--- config.mk ---
export PLATFORM = asap7
export DESIGN_NAME = cpu_control
export DESIGN_NICKNAME = d
export VERILOG_FILES = /design/src/rtl/cpu_pkg.sv /design/src/rtl/cpu_control_reg_file.sv /design/src/rtl/cpu_control.sv
export SDC_FILE = /design/constraint.sdc
export NUM_CORES = 1
export LEC_CHECK = 0
export BUFFER_PORTS_ARGS = -buffer_cell BUFx2_ASAP7_75t_R
export CAP_MARGIN = 20
export CORE_UTILIZATION = 48
export CORNER = TC
export DETAILED_ROUTE_END_ITERATION = 10
export PLACE_DENSITY = 0.75
export SYNTH_ARGS = -nofsm -noshare
export SYNTH_HDL_FRONTEND = slang
export SYNTH_SLANG_ARGS = --single-unit
export TNS_END_PERCENT = 50
--- constraint.sdc ---
# times in ps, capacitances in fF
create_clock -name clk -period 1249 [get_ports clk]
set_input_delay 62.45 -clock clk [delete_from_list [all_inputs] [get_ports clk]]
set_output_delay 62.45 -clock clk [all_outputs]
set_load 2 [all_outputs]
--- src/rtl/cpu_pkg.sv ---
// Shared encodings for the cpu_control sequencer: opcodes, R-type funcs, ALU ops,
// instruction field positions and the FSM state type.
package cpu_pkg;

  localparam logic [3:0] OP_RTYPE = 4'd0;
  localparam logic [3:0] OP_ADI   = 4'd1;
  localparam logic [3:0] OP_ORI   = 4'd2;
  localparam logic [3:0] OP_LHI   = 4'd3;
  localparam logic [3:0] OP_LWD   = 4'd4;
  localparam logic [3:0] OP_SWD   = 4'd5;
  localparam logic [3:0] OP_BNE   = 4'd6;
  localparam logic [3:0] OP_BEQ   = 4'd7;
  localparam logic [3:0] OP_BGZ   = 4'd8;
  localparam logic [3:0] OP_BLZ   = 4'd9;
  localparam logic [3:0] OP_JMP   = 4'd10;
  localparam logic [3:0] OP_HLT   = 4'd15;

  localparam logic [5:0] FUNC_ADD = 6'd0;
  localparam logic [5:0] FUNC_SUB = 6'd1;
  localparam logic [5:0] FUNC_AND = 6'd2;
  localparam logic [5:0] FUNC_ORR = 6'd3;
  localparam logic [5:0] FUNC_NOT = 6'd4;
  localparam logic [5:0] FUNC_TCP = 6'd5;
  localparam logic [5:0] FUNC_SHL = 6'd6;
  localparam logic [5:0] FUNC_SHR = 6'd7;

  localparam logic [3:0] ALU_ADD = 4'd0;
  localparam logic [3:0] ALU_SUB = 4'd1;
  localparam logic [3:0] ALU_AND = 4'd2;
  localparam logic [3:0] ALU_ORR = 4'd3;
  localparam logic [3:0] ALU_NOT = 4'd4;
  localparam logic [3:0] ALU_TCP = 4'd5;
  localparam logic [3:0] ALU_SHL = 4'd6;
  localparam logic [3:0] ALU_SHR = 4'd7;
  localparam logic [3:0] ALU_LHI = 4'd8;
  localparam logic [3:0] ALU_BNE = 4'd9;
  localparam logic [3:0] ALU_BEQ = 4'd10;
  localparam logic [3:0] ALU_BGZ = 4'd11;
  localparam logic [3:0] ALU_BLZ = 4'd12;

  localparam int unsigned RS_MSB   = 11;
  localparam int unsigned RS_LSB   = 10;
  localparam int unsigned RT_MSB   = 9;
  localparam int unsigned RT_LSB   = 8;
  localparam int unsigned RD_MSB   = 7;
  localparam int unsigned RD_LSB   = 6;
  localparam int unsigned IMM8_MSB = 7;
  localparam int unsigned IMM8_LSB = 0;

  typedef enum logic [2:0] {
    S_IF,
    S_ID,
    S_EX,
    S_MEM,
    S_WB,
    S_HALT
  } state_e;

  function automatic logic [15:0] sext8(input logic [7:0] v);
    return {{8{v[7]}}, v};
  endfunction

endpackage

--- src/rtl/cpu_control_reg_file.sv ---
// 4 x 16-bit register file: two asynchronous read ports, one synchronous write port.
module reg_file
  import cpu_pkg::*;
(
  input  logic        clk_i,
  input  logic        rst_ni,
  input  logic [1:0]  ra_addr_i,
  output logic [15:0] ra_data_o,
  input  logic [1:0]  rb_addr_i,
  output logic [15:0] rb_data_o,
  input  logic        we_i,
  input  logic [1:0]  wa_i,
  input  logic [15:0] wd_i
);

  logic [15:0] regs_q [4];

  always_ff @(posedge clk_i or negedge rst_ni) begin
    if (!rst_ni) begin
      for (int unsigned i = 0; i < 4; i++) regs_q[i] <= '0;
    end else if (we_i) begin
      regs_q[wa_i] <= wd_i;
    end
  end

  assign ra_data_o = regs_q[ra_addr_i];
  assign rb_data_o = regs_q[rb_addr_i];

endmodule

--- src/rtl/cpu_control.sv ---
// Multi-cycle IF/ID/EX/MEM/WB sequencer driving an external 16-bit ALU.
// Optional retired-instruction counter enabled by CPU_CTRL_PERF_EN.
module cpu_control
  import cpu_pkg::*;
#(
  parameter logic [15:0] RESET_PC = 16'h0000
) (
  input  logic        clk,
  input  logic        reset_n,
  output logic        mem_req,
  output logic        mem_we,
  output logic [15:0] mem_addr,
  output logic [15:0] mem_wdata,
  input  logic [15:0] mem_rdata,
  input  logic        mem_ack,
  output logic [15:0] alu_a,
  output logic [15:0] alu_b,
  output logic [3:0]  alu_op,
  input  logic [15:0] alu_c,
  input  logic        alu_bcond,
  output logic [15:0] pc,
  output logic        halted,
  output logic        illegal,
  output logic [15:0] num_inst
);

  state_e      state_q;
  logic [15:0] pc_q, ir_q, wb_data_q;
  logic [15:0] mem_addr_q, mem_wdata_q, alu_a_q, alu_b_q;
  logic        mem_req_q, mem_we_q, halted_q, illegal_q;
  logic [3:0]  alu_op_q;

  logic [3:0]  opcode;
  logic [1:0]  rs, rt, rd, wa;
  logic [5:0]  func;
  logic [7:0]  imm8;
  logic [15:0] imm_sext, imm_zext, rs_val, rt_val;
  logic [15:0] pc_inc, br_next, jmp_target;
  logic        is_branch, is_mem, rf_we;

  assign opcode     = ir_q[15:12];
  assign rs         = ir_q[RS_MSB:RS_LSB];
  assign rt         = ir_q[RT_MSB:RT_LSB];
  assign rd         = ir_q[RD_MSB:RD_LSB];
  assign func       = ir_q[5:0];
  assign imm8       = ir_q[IMM8_MSB:IMM8_LSB];
  assign imm_sext   = sext8(imm8);
  assign imm_zext   = {8'h00, imm8};
  assign pc_inc     = pc_q + 16'd1;
  assign br_next    = alu_bcond ? (pc_inc + imm_sext) : pc_inc;
  assign jmp_target = {pc_q[15:12], ir_q[11:0]};
  assign is_branch  = (opcode inside {OP_BNE, OP_BEQ, OP_BGZ, OP_BLZ});
  assign is_mem     = (opcode == OP_LWD) || (opcode == OP_SWD);
  assign wa         = (opcode == OP_RTYPE) ? rd : rt;
  assign rf_we      = (state_q == S_WB);

  reg_file u_rf (
    .clk_i     (clk),
    .rst_ni    (reset_n),
    .ra_addr_i (rs),
    .ra_data_o (rs_val),
    .rb_addr_i (rt),
    .rb_data_o (rt_val),
    .we_i      (rf_we),
    .wa_i      (wa),
    .wd_i      (wb_data_q)
  );

  always_ff @(posedge clk or negedge reset_n) begin
    if (!reset_n) begin
      state_q     <= S_IF;
      pc_q        <= RESET_PC;
      ir_q        <= '0;
      wb_data_q   <= '0;
      mem_req_q   <= 1'b0;
      mem_we_q    <= 1'b0;
      mem_addr_q  <= '0;
      mem_wdata_q <= '0;
      alu_a_q     <= '0;
      alu_b_q     <= '0;
      alu_op_q    <= '0;
      halted_q    <= 1'b0;
      illegal_q   <= 1'b0;
    end else begin
      case (state_q)
        // Only the first fetch after reset needs this extra request cycle;
        // every other path into IF raises the request on the way in.
        S_IF: begin
          if (!mem_req_q) begin
            mem_req_q  <= 1'b1;
            mem_we_q   <= 1'b0;
            mem_addr_q <= pc_q;
          end else if (mem_ack) begin
            ir_q      <= mem_rdata;
            mem_req_q <= 1'b0;
            state_q   <= S_ID;
          end
        end
        S_ID: begin
          case (opcode)
            OP_RTYPE: begin
              if (func > FUNC_SHR) begin
                halted_q  <= 1'b1;
                illegal_q <= 1'b1;
                state_q   <= S_HALT;
              end else begin
                alu_a_q  <= rs_val;
                alu_b_q  <= rt_val;
                alu_op_q <= func[3:0];
                state_q  <= S_EX;
              end
            end
            OP_ADI, OP_LWD, OP_SWD: begin
              alu_a_q  <= rs_val;
              alu_b_q  <= imm_sext;
              alu_op_q <= ALU_ADD;
              state_q  <= S_EX;
            end
            OP_ORI: begin
              alu_a_q  <= rs_val;
              alu_b_q  <= imm_zext;
              alu_op_q <= ALU_ORR;
              state_q  <= S_EX;
            end
            OP_LHI: begin
              alu_a_q  <= '0;
              alu_b_q  <= imm_zext;
              alu_op_q <= ALU_LHI;
              state_q  <= S_EX;
            end
            // Branch opcodes 6..9 map onto ALU ops 9..12 in order.
            OP_BNE, OP_BEQ, OP_BGZ, OP_BLZ: begin
              alu_a_q  <= rs_val;
              alu_b_q  <= rt_val;
              alu_op_q <= opcode + 4'd3;
              state_q  <= S_EX;
            end
            OP_JMP: begin
              pc_q       <= jmp_target;
              mem_req_q  <= 1'b1;
              mem_we_q   <= 1'b0;
              mem_addr_q <= jmp_target;
              state_q    <= S_IF;
            end
            OP_HLT: begin
              halted_q <= 1'b1;
              state_q  <= S_HALT;
            end
            default: begin
              halted_q  <= 1'b1;
              illegal_q <= 1'b1;
              state_q   <= S_HALT;
            end
          endcase
        end
        S_EX: begin
          if (is_mem) begin
            mem_req_q   <= 1'b1;
            mem_we_q    <= (opcode == OP_SWD);
            mem_addr_q  <= alu_c;
            mem_wdata_q <= rt_val;
            state_q     <= S_MEM;
          end else begin
            alu_a_q  <= '0;
            alu_b_q  <= '0;
            alu_op_q <= '0;
            if (is_branch) begin
              pc_q       <= br_next;
              mem_req_q  <= 1'b1;
              mem_we_q   <= 1'b0;
              mem_addr_q <= br_next;
              state_q    <= S_IF;
            end else begin
              wb_data_q <= alu_c;
              state_q   <= S_WB;
            end
          end
        end
        S_MEM: begin
          if (mem_ack) begin
            alu_a_q  <= '0;
            alu_b_q  <= '0;
            alu_op_q <= '0;
            mem_we_q <= 1'b0;
            if (opcode == OP_LWD) begin
              wb_data_q <= mem_rdata;
              mem_req_q <= 1'b0;
              state_q   <= S_WB;
            end else begin
              pc_q       <= pc_inc;
              mem_addr_q <= pc_inc;
              state_q    <= S_IF;
            end
          end
        end
        S_WB: begin
          pc_q       <= pc_inc;
          mem_req_q  <= 1'b1;
          mem_we_q   <= 1'b0;
          mem_addr_q <= pc_inc;
          state_q    <= S_IF;
        end
        S_HALT: ;
        default: state_q <= S_HALT;
      endcase
    end
  end

`ifdef CPU_CTRL_PERF_EN
  logic        retire;
  logic [15:0] num_inst_q;

  always_comb begin
    retire = (state_q == S_WB)
          || (state_q == S_EX  && is_branch)
          || (state_q == S_MEM && mem_ack && opcode == OP_SWD)
          || (state_q == S_ID  && (opcode == OP_JMP || opcode == OP_HLT));
  end

  always_ff @(posedge clk or negedge reset_n) begin
    if (!reset_n)    num_inst_q <= '0;
    else if (retire) num_inst_q <= num_inst_q + 16'd1;
  end

  assign num_inst = num_inst_q;
`else
  assign num_inst = '0;
`endif

  assign mem_req   = mem_req_q;
  assign mem_we    = mem_we_q;
  assign mem_addr  = mem_addr_q;
  assign mem_wdata = mem_wdata_q;
  assign alu_a     = alu_a_q;
  assign alu_b     = alu_b_q;
  assign alu_op    = alu_op_q;
  assign pc        = pc_q;
  assign halted    = halted_q;
  assign illegal   = illegal_q;

endmodule

==> results of run 1 <==
==> how the worst min path moves through the flow <==
stage / to
2_1_floorplan: alu_a[0]$_DFFE_PN0P_
3_3_place_gp: illegal$_DFFE_PN0P_
3_5_place_dp: illegal$_DFFE_PN0P_
4_1_cts: ir_q[13]$_DFFE_PN0P_
5_1_grt: ir_q[4]$_DFFE_PN0P_
6_report: u_rf.regs_q[11]$_DFFE_PN0P_
==> power by group through the flow <==
stage	Sequential [W]	Combinational [W]	Clock (W)
6_report	0.000316	0.000464	0.000143
3_3_place_gp	0.000317	0.000458	0
4_1_cts	0.000315	0.000465	0.000143
3_5_place_dp	0.000319	0.000463	0
5_1_grt	0.000321	0.000486	0.000148
2_1_floorplan	0.000277	0.000421	0
==> Yosys cell counts, drive strengths merged (5+ instances only) <==
master and n:
AOI22 11, OAI21 26, OA22 9, INV 159, AO32 12, AO221 11, OR2 21, OA211 101
AND2 70, AO211 5, DFFASRHQN 187, NOR2 52, AO21 172, OR3 46, AOI21 59, OA21 103
OR4 11, XOR2 5, XNOR2 18, BUF 131, AND3 73, AOI211 6, AO22 10, OA31 6
OAI22 9, NAND2 150, AND4 7, OA222 8
==> logic make-up (layout without fill, tap and decap cells) <==
kind of cell / after synthesis / after routing / synth area share, %
other cells: 2 / 203 / 0.04519
buf+inv: 290 / 341 / 8.835
xor+xnor: 23 / 23 / 1.936
simple gates: 440 / 440 / 20.43
fa+ha+maj: 3 / 3 / 0.2787
compound gates: 553 / 553 / 31.86
flops: 187 / 187 / 36.62
==> worst max-delay path: stages (launching register included) <==
cell	delay (ps)
DFFASRHQNx1	129
NAND2x1	79
NOR2x1	111
NAND2x1	133
AND3x1	48
BUFx3	45
INVx1	19
BUFx3	44
OR3x1	47
OAI21x1	10
==> final cells by class <==
class | instances | area [um^2]
tie | 203 | 8.879
inverter | 159 | 6.955
tap | 148 | 4.316
multi-input combinational | 1019 | 105.5
clock inverter | 8 | 1.341
sequential | 187 | 70.89
timing repair buffer | 150 | 11.17
clock buffer | 24 | 4.141
fill | 2112 | 187.1
==> stage by stage <==
step	setup slack [ps]	std cells	hold slack (ps)	instance area, um^2	power, W
2_1_floorplan	712.8	1699	41.29	202.4	0.0006987
3_3_place_gp	560.6	1848	56.05	206.4	0.0007758
3_5_place_dp	543.6	1848	55.76	206.4	0.0007817
4_1_cts	543.8	1896	0.04953	213.0	0.0009225
5_1_grt	510.3	1898	5.611	213.2	0.0009545
6_report	516.5	1898	3.763	213.2	0.0009236
==> layer usage <==
metal	vias to the layer above	wire length, um
M1	5440	-
M2	8400	1603
M3	1262	2562
M4	152	613
M5	0	141
M6	0	0
M7	-	0
==> flip-flops by register name, summed over array words and instances (netlist names) <==
register,count
ir_q,16
pc,16
alu_a,16
alu_b,16
mem_wdata,16
illegal,1
state_q,3
mem_addr,16
u_rf.regs_q,64
alu_op,4
wb_data_q,16
halted,1
mem_req,1
mem_we,1
==> reports/metrics.cfg, run 1 <==
[clock_tree]
cts_resized = 0
cts_setup_buffers = 0
htreeDepth = 4
cts_root_buffer = BUFx4
ctsHoldBuffers = 16
clk_path_buf_depth = 2
cts_tree = built
clkSlewWorstSetupHoldPaths_ps = 19
cts_inserted_buffers = 17
clock_latency_ps = 90
clock_sinks = 187

[floorplan]
initial_core_util_pct = 48.36
io_pins = 140
coreArea_um2 = 400.3
die_h_um = 22.08
die-width_um = 22.08
rows = 74
die_area_um2 = 487.6

[power]
leakage_nw = 164.1
power.density_nw_per_um2 = 4332
sw_frac_of_total_pct = 42.28
power.share.sequential_pct = 34.3
pwr-share-clk_pct = 15.5
p_sw_w = 0.0003905
pwr-share-comb_pct = 50.3
irDropWorstVdd_mv = 1.427
intPower_w = 0.0005329

[sta]
layout_min_cycle_time_ps = 732.5
final-setup-viol-count = 0
fmax_mhz = 1365
hold_viol_final = 0
fin_setup_tns_ps = 0
min_period_over_period_pct = 58.65
relSlewSlack_pct = 22.19
maxSlewViolCount = 0
rsz0062_at_grt = no
tightest_slew_ps = 249.0
timing.clock.skew_ps = 7.394

[global_route]
overflow = 0
use_m4_pct = 3.211
grt_pass1_vias = 13270
top_usage_layer = M2
grt_pass1_wl_mm = 7.400
grt_max_degree = 112
grt_use_m3_pct = 26.11
grt_usage_pct = 12.12
m2_usage_pct = 27.03

[logic_synthesis]
synthesis.area_um2 = 193.6
yosysSeqAreaShare_pct = 36.62
synth.area.top_cells = DFFASRHQNx1, AO21x1, NAND2x1
synth_cells = 1498
synth_area_per_cell_um2 = 0.1292
ys_warn_count = 1
yosysTopAreaCellShare_pct = 36.62
yosysUniqueCellTypes = 46
async_reset_ff_share_pct = 100.0
synth_top_area_cell = DFFASRHQNx1
synth-main-ff-cell = DFFASRHQNx1
synth_seq_cells = 187

[worst_setup_path]
crit_arrival_ps = 801
criticalPathCategory = reg2reg
worstSetupEndpoint = alu_op[1]$_DFFE_PN0P_
crit_required_ps = 1317
reg2reg_to = alu_op[1]$_DFFE_PN0P_
cp_max_fo = 37
crit_start = ir_q[15]$_DFFE_PN0P_
worst_r2r_path_depth = 9
regToRegSetupSlack_ps = 517
reg2reg_from = ir_q[15]$_DFFE_PN0P_
startpoint_type = flop
worst_setup_path_end_kind = flop

[drt]
drc = 0
drt_iter0_markers = 428
vias_per_cell = 8.037
totalWireLength_mm = 4.920
detail_route.wl_per_cell_um = 2.592
first_pass_iters = 4
dr_total_vias = 15250
antenna_left = 0

[hold_path]
holdCritPathClass = in2async

[final_layout]
post-route-util_pct = 53.26
antenna_cells = 0
layout_common_cells = DFFASRHQNx1, TIEHIx1, AO21x1
drive_gt1_share_pct = 30.46
fin_nets = 1775
syn_to_final_growth_pct = 10.13

[place]
routabilityCongestion = 0.5920
hpwl_mm = 3.576
portBuffers = 123

[flow_run]
cap_violations = 0

[status]
outcome = completed

No activity file was read; power rests on OpenSTA's default activity.
==> run 2, diff against run 1 <==
ABC_AREA = 1   (was unset)
PLACE_DENSITY = 0.77   (was 0.75)
clock period = 633 ps   (was 1249 ps; I/O delays follow)
==> reports/metrics.cfg, run 2 <==
[floorplan]
coreArea_um2 = 379.0  ; was 400.3 um^2
die_area_um2 = 464.1  ; was 487.6 um^2
die-width_um = 21.54  ; was 22.08 um
die_h_um = 21.54  ; was 22.08 um
rows = 72  ; was 74
io_pins = 140  ; unchanged
initial_core_util_pct = 48.38  ; was 48.36%

[clock_tree]
clk_path_buf_depth = 2  ; unchanged
cts_root_buffer = BUFx4  ; unchanged
clock_latency_ps = 89  ; was 90 ps
htreeDepth = 4  ; unchanged
clock_sinks = 187  ; unchanged
clkSlewWorstSetupHoldPaths_ps = 18  ; was 19 ps
cts_tree = built  ; unchanged
cts_inserted_buffers = 17  ; unchanged
cts_resized = 0  ; unchanged

[logic_synthesis]
synth_common_cells = AO21x1, INVx1, DFFASRHQNx1  ; was DFFASRHQNx1, AO21x1, INVx1
synth_most_common_cell = AO21x1  ; was DFFASRHQNx1
synth.area.top_cells = DFFASRHQNx1, AO21x1, NOR2x1  ; was DFFASRHQNx1, AO21x1, NAND2x1
yosysUniqueCellTypes = 44  ; was 46
synth-main-ff-cell = DFFASRHQNx1  ; unchanged
synth_cells = 1453  ; was 1,498
synthesis.area_um2 = 183.4  ; was 193.6 um^2
yosysSeqAreaShare_pct = 38.66  ; was 36.62%
synth_top_area_cell = DFFASRHQNx1  ; unchanged
synth_seq_cells = 187  ; unchanged
ys_warn_count = 1  ; unchanged
yosysTopAreaCellShare_pct = 38.66  ; was 36.62%
async_reset_ff_share_pct = 100.0  ; unchanged
synth_area_per_cell_um2 = 0.1262  ; was 0.1292 um^2

[power]
leakage_nw = 193.3  ; was 164.1 nW
power.density_nw_per_um2 = 2568  ; was 4332 nW/um^2
pwr-share-comb_pct = 6.4  ; was 50.3%
finalPower_w = 0.0005356  ; was 0.0009236 W
intPower_w = 0.0003849  ; was 0.0005329 W
sw_frac_of_total_pct = 28.09  ; was 42.28%
irDropWorstVdd_mv = 1.582  ; was 1.427 mV
p_sw_w = 0.0001505  ; was 0.0003905 W
power.share.sequential_pct = 44.1  ; was 34.3%
pwr-share-clk_pct = 49.5  ; was 15.5%

[worst_setup_path]
worst_setup_path_end_kind = flop  ; unchanged
criticalPathCategory = reg2reg  ; unchanged
path_cells = INVx1 -> AO21x1 -> OA21x2 -> INVx2 -> NAND2x1 -> NOR2x1 -> AOI21x1 -> AND3x1 -> OA21x2 -> AND2x4 -> INVx6 -> AO21x1 -> OAI22x1  ; was NAND2x1 -> NOR2x1 -> NAND2x1 -> AND3x1 -> BUFx3 -> INVx1 -> BUFx3 -> OR3x1 -> OAI21x1
startpoint_type = flop  ; unchanged
critPathMaxStageDelay_ps = 96  ; was 133 ps
cpMaxStageDelayCell = DFFASRHQNx1  ; was NAND2x1
crit_required_ps = 698  ; was 1317 ps
crit_arrival_ps = 580  ; was 801 ps
cp_max_fo = 18  ; was 37

[global_route]
grt_usage_pct = 11.99  ; was 12.12%
overflow = 0  ; unchanged
grt_max_degree = 56  ; was 112
grt_pass1_wl_mm = 6.949  ; was 7.400 mm
grt_pass1_vias = 12850  ; was 13,270

[sta]
fin_setup_tns_ps = 0  ; unchanged
min_period_over_period_pct = 81.27  ; was 58.65%
final-setup-viol-count = 0  ; unchanged
relSlewSlack_pct = 10.47  ; was 22.19%
timing.clock.skew_ps = 6.663  ; was 7.394 ps
tightest_slew_ps = 286.5  ; was 249.0 ps
hold_viol_final = 0  ; unchanged
fmax_mhz = 1944  ; was 1365 MHz
layout_min_cycle_time_ps = 514.5  ; was 732.5 ps
maxSlewViolCount = 0  ; unchanged
rsz0062_at_grt = no  ; unchanged
setup_slack_ps = 118.5  ; was 516.5 ps

[final_layout]
antenna_cells = 0  ; unchanged
syn_to_final_growth_pct = 13.74  ; was 10.13%
layout_common_cells = AO21x1, INVx1, BUFx2  ; was DFFASRHQNx1, TIEHIx1, AO21x1
largest_reg_flops = 64  ; unchanged
fin_nets = 1819  ; was 1,775
drive_gt1_share_pct = 24.89  ; was 30.46%
fillers = 1967  ; was 2,112
top_register = u_rf.regs_q  ; unchanged
final_common_cell = AO21x1

[drt]
dr_wl_m4_um = 620  ; was 613 um
drt_iter0_markers = 384  ; was 428
vias_per_cell = 7.423  ; was 8.037
first_pass_iters = 4  ; unchanged
dr_wl_m3_mm = 2.345  ; was 2.562 mm
dr_total_vias = 14370  ; was 15,250
drc = 0  ; unchanged
detail_route.wl_per_cell_um = 2.362  ; was 2.592 um
antenna_left = 0  ; unchanged
totalWireLength_mm = 4.573  ; was 4.920 mm
m2Wirelength_mm = 1.450  ; was 1.603 mm

[place]
portBuffers = 123  ; unchanged
pre_cts_ws_ps = 138.8  ; was 543.6 ps
hpwl_mm = 3.348  ; was 3.576 mm
routabilityCongestion = 0.5783  ; was 0.5920

[flow_run]
cap_violations = 0  ; unchanged

[hold_path]
holdCritPathClass = in2reg  ; was in2async

[status]
outcome = completed  ; unchanged

==> run 2: changes by cell type after synthesis, sizes merged, moves of 15 or more <==
cell / before / now
AND2: 70 / 34
AND3: 73 / 39
AOI21: 59 / 36
XOR2: 5 / 21
OR3: 46 / 9
NOR2: 52 / 178
OAI21: 26 / 64
OA211: 101 / 21
BUF: 131 / 108
XNOR2: 18 / 3
NAND2: 150 / 102
INV: 159 / 223
OR2: 21 / 3
AO21: 172 / 229
==> run 2: per-layer routing <==
metal | vias to the layer above | share of wire (%) | track usage (%)
M1 | 5207 | - | -
M2 | 7780 | 32 | 26.52
M3 | 1230 | 51 | 25.63
M4 | 150 | 14 | 3.110
M5 | 2 | 3.4 | 3.184
M6 | 2 | 0 | 0
M7 | - | 0 | 0
==> run 2: through the flow <==
stage	cell area, um^2	std cells	util (%)	hold WS, ps
6_report	208.6	1936	55.03	4.958
5_1_grt	208.6	1936	55.03	0.6688
4_1_cts	208.3	1932	54.96	0.04276
3_5_place_dp	198.7	1835	52.42	56.38
3_3_place_gp	198.7	1835	52.42	56.13
2_1_floorplan	192.2	1654	-	10.49
==> run 2: cells by family after synthesis <==
kind of cell	synth area share (%)
buf+inv	10.15
xor+xnor	2.099
compound gates	28.55
other cells	0.04771
flops	38.66
simple gates	20.27
fa+ha+maj	0.2226
==> run 2: final timing paths <==
| kind | startpoint | end | slack [ps] | depth (start not counted) |
|---|---|---|---|---|
| max | ir_q[13]$_DFFE_PN0P_ | mem_addr[5]$_DFFE_PN0P_ | 119 | 13 |
| min | alu_c[8] | mem_addr[8]$_DFFE_PN0P_ | 5 | 5 |
| max reg2reg | ir_q[13]$_DFFE_PN0P_ | mem_addr[5]$_DFFE_PN0P_ | 119 | 13 |
| min reg2reg | alu_a[11]$_DFFE_PN0P_ | alu_a[11]$_DFFE_PN0P_ | 56 | 1 |
| max in group asynchronous | reset_n | mem_addr[13]$_DFFE_PN0P_ | 457 | 6 |
| min in group asynchronous | reset_n | wb_data_q[8]$_DFFE_PN0P_ | 17 | 5 |
==> run 2: area by class of cell <==
class                   count  area [um^2]  share of cell area, %
inverters                 223        9.914                  4.754
clock buffers              25        4.287                  2.055
clock inverters             5       0.4374                 0.2097
tie cells                 203        8.879                  4.258
well taps                 144        4.199                  2.013
flip-flops and latches    187        70.89                  33.99
multi-input cells         933        93.78                  44.97
repair buffers            216        16.17                  7.753
==> run 2: timing repair <==
| action | in CTS | in global routing |
|---|---|---|
| hold endpoints to repair | 130 | 7 |
| setup buffers | 0 | 0 |
| hold buffers | 67 | 4 |
==> run 2: critical path, delay by kind of cell, from the launching register on <==
family | cells | cell delay [ps]
AOI/OAI and AO/OA | 6 | 165
buffers and inverters | 3 | 106
DFF | 1 | 96
and+or+nand+nor | 4 | 113
==> run 2: power by group through the flow <==
| stage | registers (W) | logic [W] | clock network [W] |
|---|---|---|---|
| after floorplan | 0.000242 | 0.0000152 | 0 |
| after global placement | 0.000243 | 0.0000268 | 0 |
| after detailed placement | 0.000243 | 0.0000269 | 0 |
| after CTS | 0.000236 | 0.0000331 | 0.000267 |
| after global routing | 0.000236 | 0.0000363 | 0.000276 |
| final | 0.000236 | 0.0000342 | 0.000265 |
==> run 3, diff against run 2 <==
clock period = 415 ps   (was 633 ps; I/O delays follow)
==> reports/metrics.cfg, run 3 (synthesis gave the netlist of run 2 again) <==
[status]
outcome = complete, but fails checks  ; was completed
violations = negative setup slack

[worst_setup_path]
worst_setup_path_end_kind = flop  ; unchanged
criticalPathCategory = reg2reg  ; unchanged
startpoint_type = flop  ; unchanged
path_delay_family = compound AO/OA/AOI/OAI gates  ; unchanged
cp_max_fo = 4  ; was 18
cpMaxStageDelayCell = DFFASRHQNx1  ; unchanged
path_common_cell = AOI21x1
crit_arrival_ps = 492  ; was 580 ps
crit_required_ps = 481  ; was 698 ps
critPathMaxStageDelay_ps = 66  ; was 96 ps
path_cells = BUFx6f -> XOR2x2 -> FAx1 -> INVx1 -> FAx1 -> NOR2x1 -> INVx1 -> AOI21x1 -> NAND2x1 -> AOI21x1 -> NAND2x1 -> INVx1 -> OAI21x1 -> AOI21x1 -> OAI21x1 -> AOI21x1 -> OAI21x1  ; was INVx1 -> AO21x1 -> OA21x2 -> INVx2 -> NAND2x1 -> NOR2x1 -> AOI21x1 -> AND3x1 -> OA21x2 -> AND2x4 -> INVx6 -> AO21x1 -> OAI22x1
worst_r2r_path_depth = 17  ; was 13
cp.buffers_inverters = 4  ; was 3
crit_cells = 17  ; was 13

[place]
pre_cts_ws_ps = -14.73  ; was 138.8 ps
routabilityCongestion = 0.6047  ; was 0.5783
placedCellCount = 1924  ; was 1,835
hpwl_mm = 3.470  ; was 3.348 mm
portBuffers = 123  ; unchanged

[drt]
vias_per_cell = 7.183  ; was 7.423
dr_total_vias = 14840  ; was 14,370
drt_iter0_markers = 361  ; was 384
totalWireLength_mm = 4.772  ; was 4.573 mm
antenna_left = 0  ; unchanged
detail_route.wl_per_cell_um = 2.310  ; was 2.362 um
drc = 0  ; unchanged
first_pass_iters = 4  ; unchanged

[sta]
whs_ps = 5.326  ; was 4.958 ps
rsz0062_at_grt = yes  ; was no
fmax_mhz = 2345  ; was 1944 MHz
layout_min_cycle_time_ps = 426.4  ; was 514.5 ps
setup_slack_ps = -11.38  ; was 118.5 ps
min_period_over_period_pct = 102.7  ; was 81.27%
maxSlewViolCount = 0  ; unchanged
hold_viol_final = 0  ; unchanged
final-setup-viol-count = 14  ; was 0
relSlewSlack_pct = 42.03  ; was 10.47%
timing.clock.skew_ps = 8.598  ; was 6.663 ps
tightest_slew_ps = 185.5  ; was 286.5 ps

[hold_path]
holdPathStages = 5  ; unchanged
holdCritPathClass = in2reg  ; unchanged

[floorplan]
io_pins = 140  ; unchanged
rows = 72  ; unchanged
die_area_um2 = 464.1  ; unchanged
initial_core_util_pct = 48.38  ; unchanged
die-width_um = 21.54  ; unchanged
die_h_um = 21.54  ; unchanged
coreArea_um2 = 379.0  ; unchanged

[final_layout]
fin_nets = 1947  ; was 1,819
fillers = 1969  ; was 1,967
top_register = u_rf.regs_q  ; unchanged
antenna_cells = 0  ; unchanged
final_common_cell = AO21x1  ; unchanged
layout_common_cells = AO21x1, INVx1, BUFx2  ; unchanged
largest_reg_flops = 64  ; unchanged
drive_gt1_share_pct = 30.96  ; was 24.89%
syn_to_final_growth_pct = 21.41  ; was 13.74%
stdcell_count = 2066  ; was 1,936

[power]
finalPower_w = 0.0008488  ; was 0.0005356 W
pwr-share-clk_pct = 51.2  ; was 49.5%
irDropWorstVdd_mv = 2.494  ; was 1.582 mV
intPower_w = 0.0005912  ; was 0.0003849 W
p_sw_w = 0.0002574  ; was 0.0001505 W
leakage_nw = 223.0  ; was 193.3 nW
power.share.sequential_pct = 42.3  ; was 44.1%
power.density_nw_per_um2 = 3813  ; was 2568 nW/um^2
sw_frac_of_total_pct = 30.32  ; was 28.09%
pwr-share-comb_pct = 6.5  ; was 6.4%

[clock_tree]
cts_tree = built  ; unchanged
cts_root_buffer = BUFx4  ; unchanged
clock_latency_ps = 90  ; was 89 ps
htreeDepth = 4  ; unchanged
clkSlewWorstSetupHoldPaths_ps = 21  ; was 18 ps
clock_sinks = 187  ; unchanged
clk_path_buf_depth = 2  ; unchanged
cts_inserted_buffers = 17  ; unchanged

[global_route]
overflow = 0  ; unchanged
grt_pass1_wl_mm = 7.275  ; was 6.949 mm
grt_max_degree = 85  ; was 56
grt_usage_pct = 12.53  ; was 11.99%
grt_pass1_vias = 13530  ; was 12,850

[flow_run]
cap_violations = 0  ; unchanged

==> run 3: cell count changes in the layout (fill, tap and decap cells not counted), sizes merged <==
cell	previous run	this run
CKINVDC	0	3
BUF	241	364
INV	228	232
==> run 3: path summary, 6_finish.rpt <==
| check | from | endpoint | slack [ps] |
|---|---|---|---|
| max | pc[0]$_DFFE_PN0P_ | mem_addr[13]$_DFFE_PN0P_ | -11 |
| min | mem_rdata[10] | wb_data_q[10]$_DFFE_PN0P_ | 5 |
| max reg2reg | pc[0]$_DFFE_PN0P_ | mem_addr[13]$_DFFE_PN0P_ | -11 |
| min reg2reg | alu_a[13]$_DFFE_PN0P_ | alu_a[13]$_DFFE_PN0P_ | 56 |
| max in group asynchronous | reset_n | mem_addr[6]$_DFFE_PN0P_ | 335 |
| min in group asynchronous | reset_n | pc[14]$_DFFE_PN0P_ | 9 |
==> run 3: worst min-delay path: stages <==
cell and delay [ps]:
BUFx2 15, BUFx2 21, AND3x1 18, AO21x1 17, AO21x1 19
==> run 3: routing by layer <==
| metal | track usage, % | wire length [um] | share of wire (%) |
|---|---|---|---|
| M3 | 26.40 | 2429 | 51 |
| M6 | 0 | 0 | 0 |
| M2 | 28.11 | 1506 | 32 |
| M5 | 3.501 | 162 | 3.4 |
| M7 | 0 | 0 | 0 |
| M4 | 3.161 | 673 | 14 |
==> run 3: what timing repair did <==
action,4_1_cts,5_1_grt
endpoints found under the setup margin,17,47
endpoints found under the hold margin,133,0
setup buffers,12,10
hold buffers,88,0
pin swaps,19,34
==> run 3: power groups by stage <==
stage | sequential (W) | clock [W] | combinational, W
6_report | 0.000359 | 0.000435 | 0.0000550
3_5_place_dp | 0.000370 | 0 | 0.0000416
5_1_grt | 0.000359 | 0.000452 | 0.0000583
3_3_place_gp | 0.000370 | 0 | 0.0000415
2_1_floorplan | 0.000370 | 0 | 0.0000232
4_1_cts | 0.000360 | 0.000438 | 0.0000538
==> run 3: cell type report <==
class,instances,area [um^2],area share [%]
tie,203,8.879,3.988
multi-input combinational,933,94.67,42.52
clock inverter,12,1.895,0.8514
clock buffer,20,3.951,1.775
sequential,187,70.89,31.84
tap,144,4.199,1.886
inverter,223,10.02,4.499
timing repair buffer,344,28.12,12.63
==> run 3: through the flow <==
step / setup TNS, ps / util [%] / area, um^2
4_1_cts: -33.15 / 58.26 / 220.8
3_3_place_gp: -77.99 / 54.69 / 207.3
3_5_place_dp: -122.4 / 54.69 / 207.3
2_1_floorplan: -43.61 / - / 192.4
6_report: -79.05 / 58.75 / 222.6
5_1_grt: -344.7 / 58.75 / 222.6
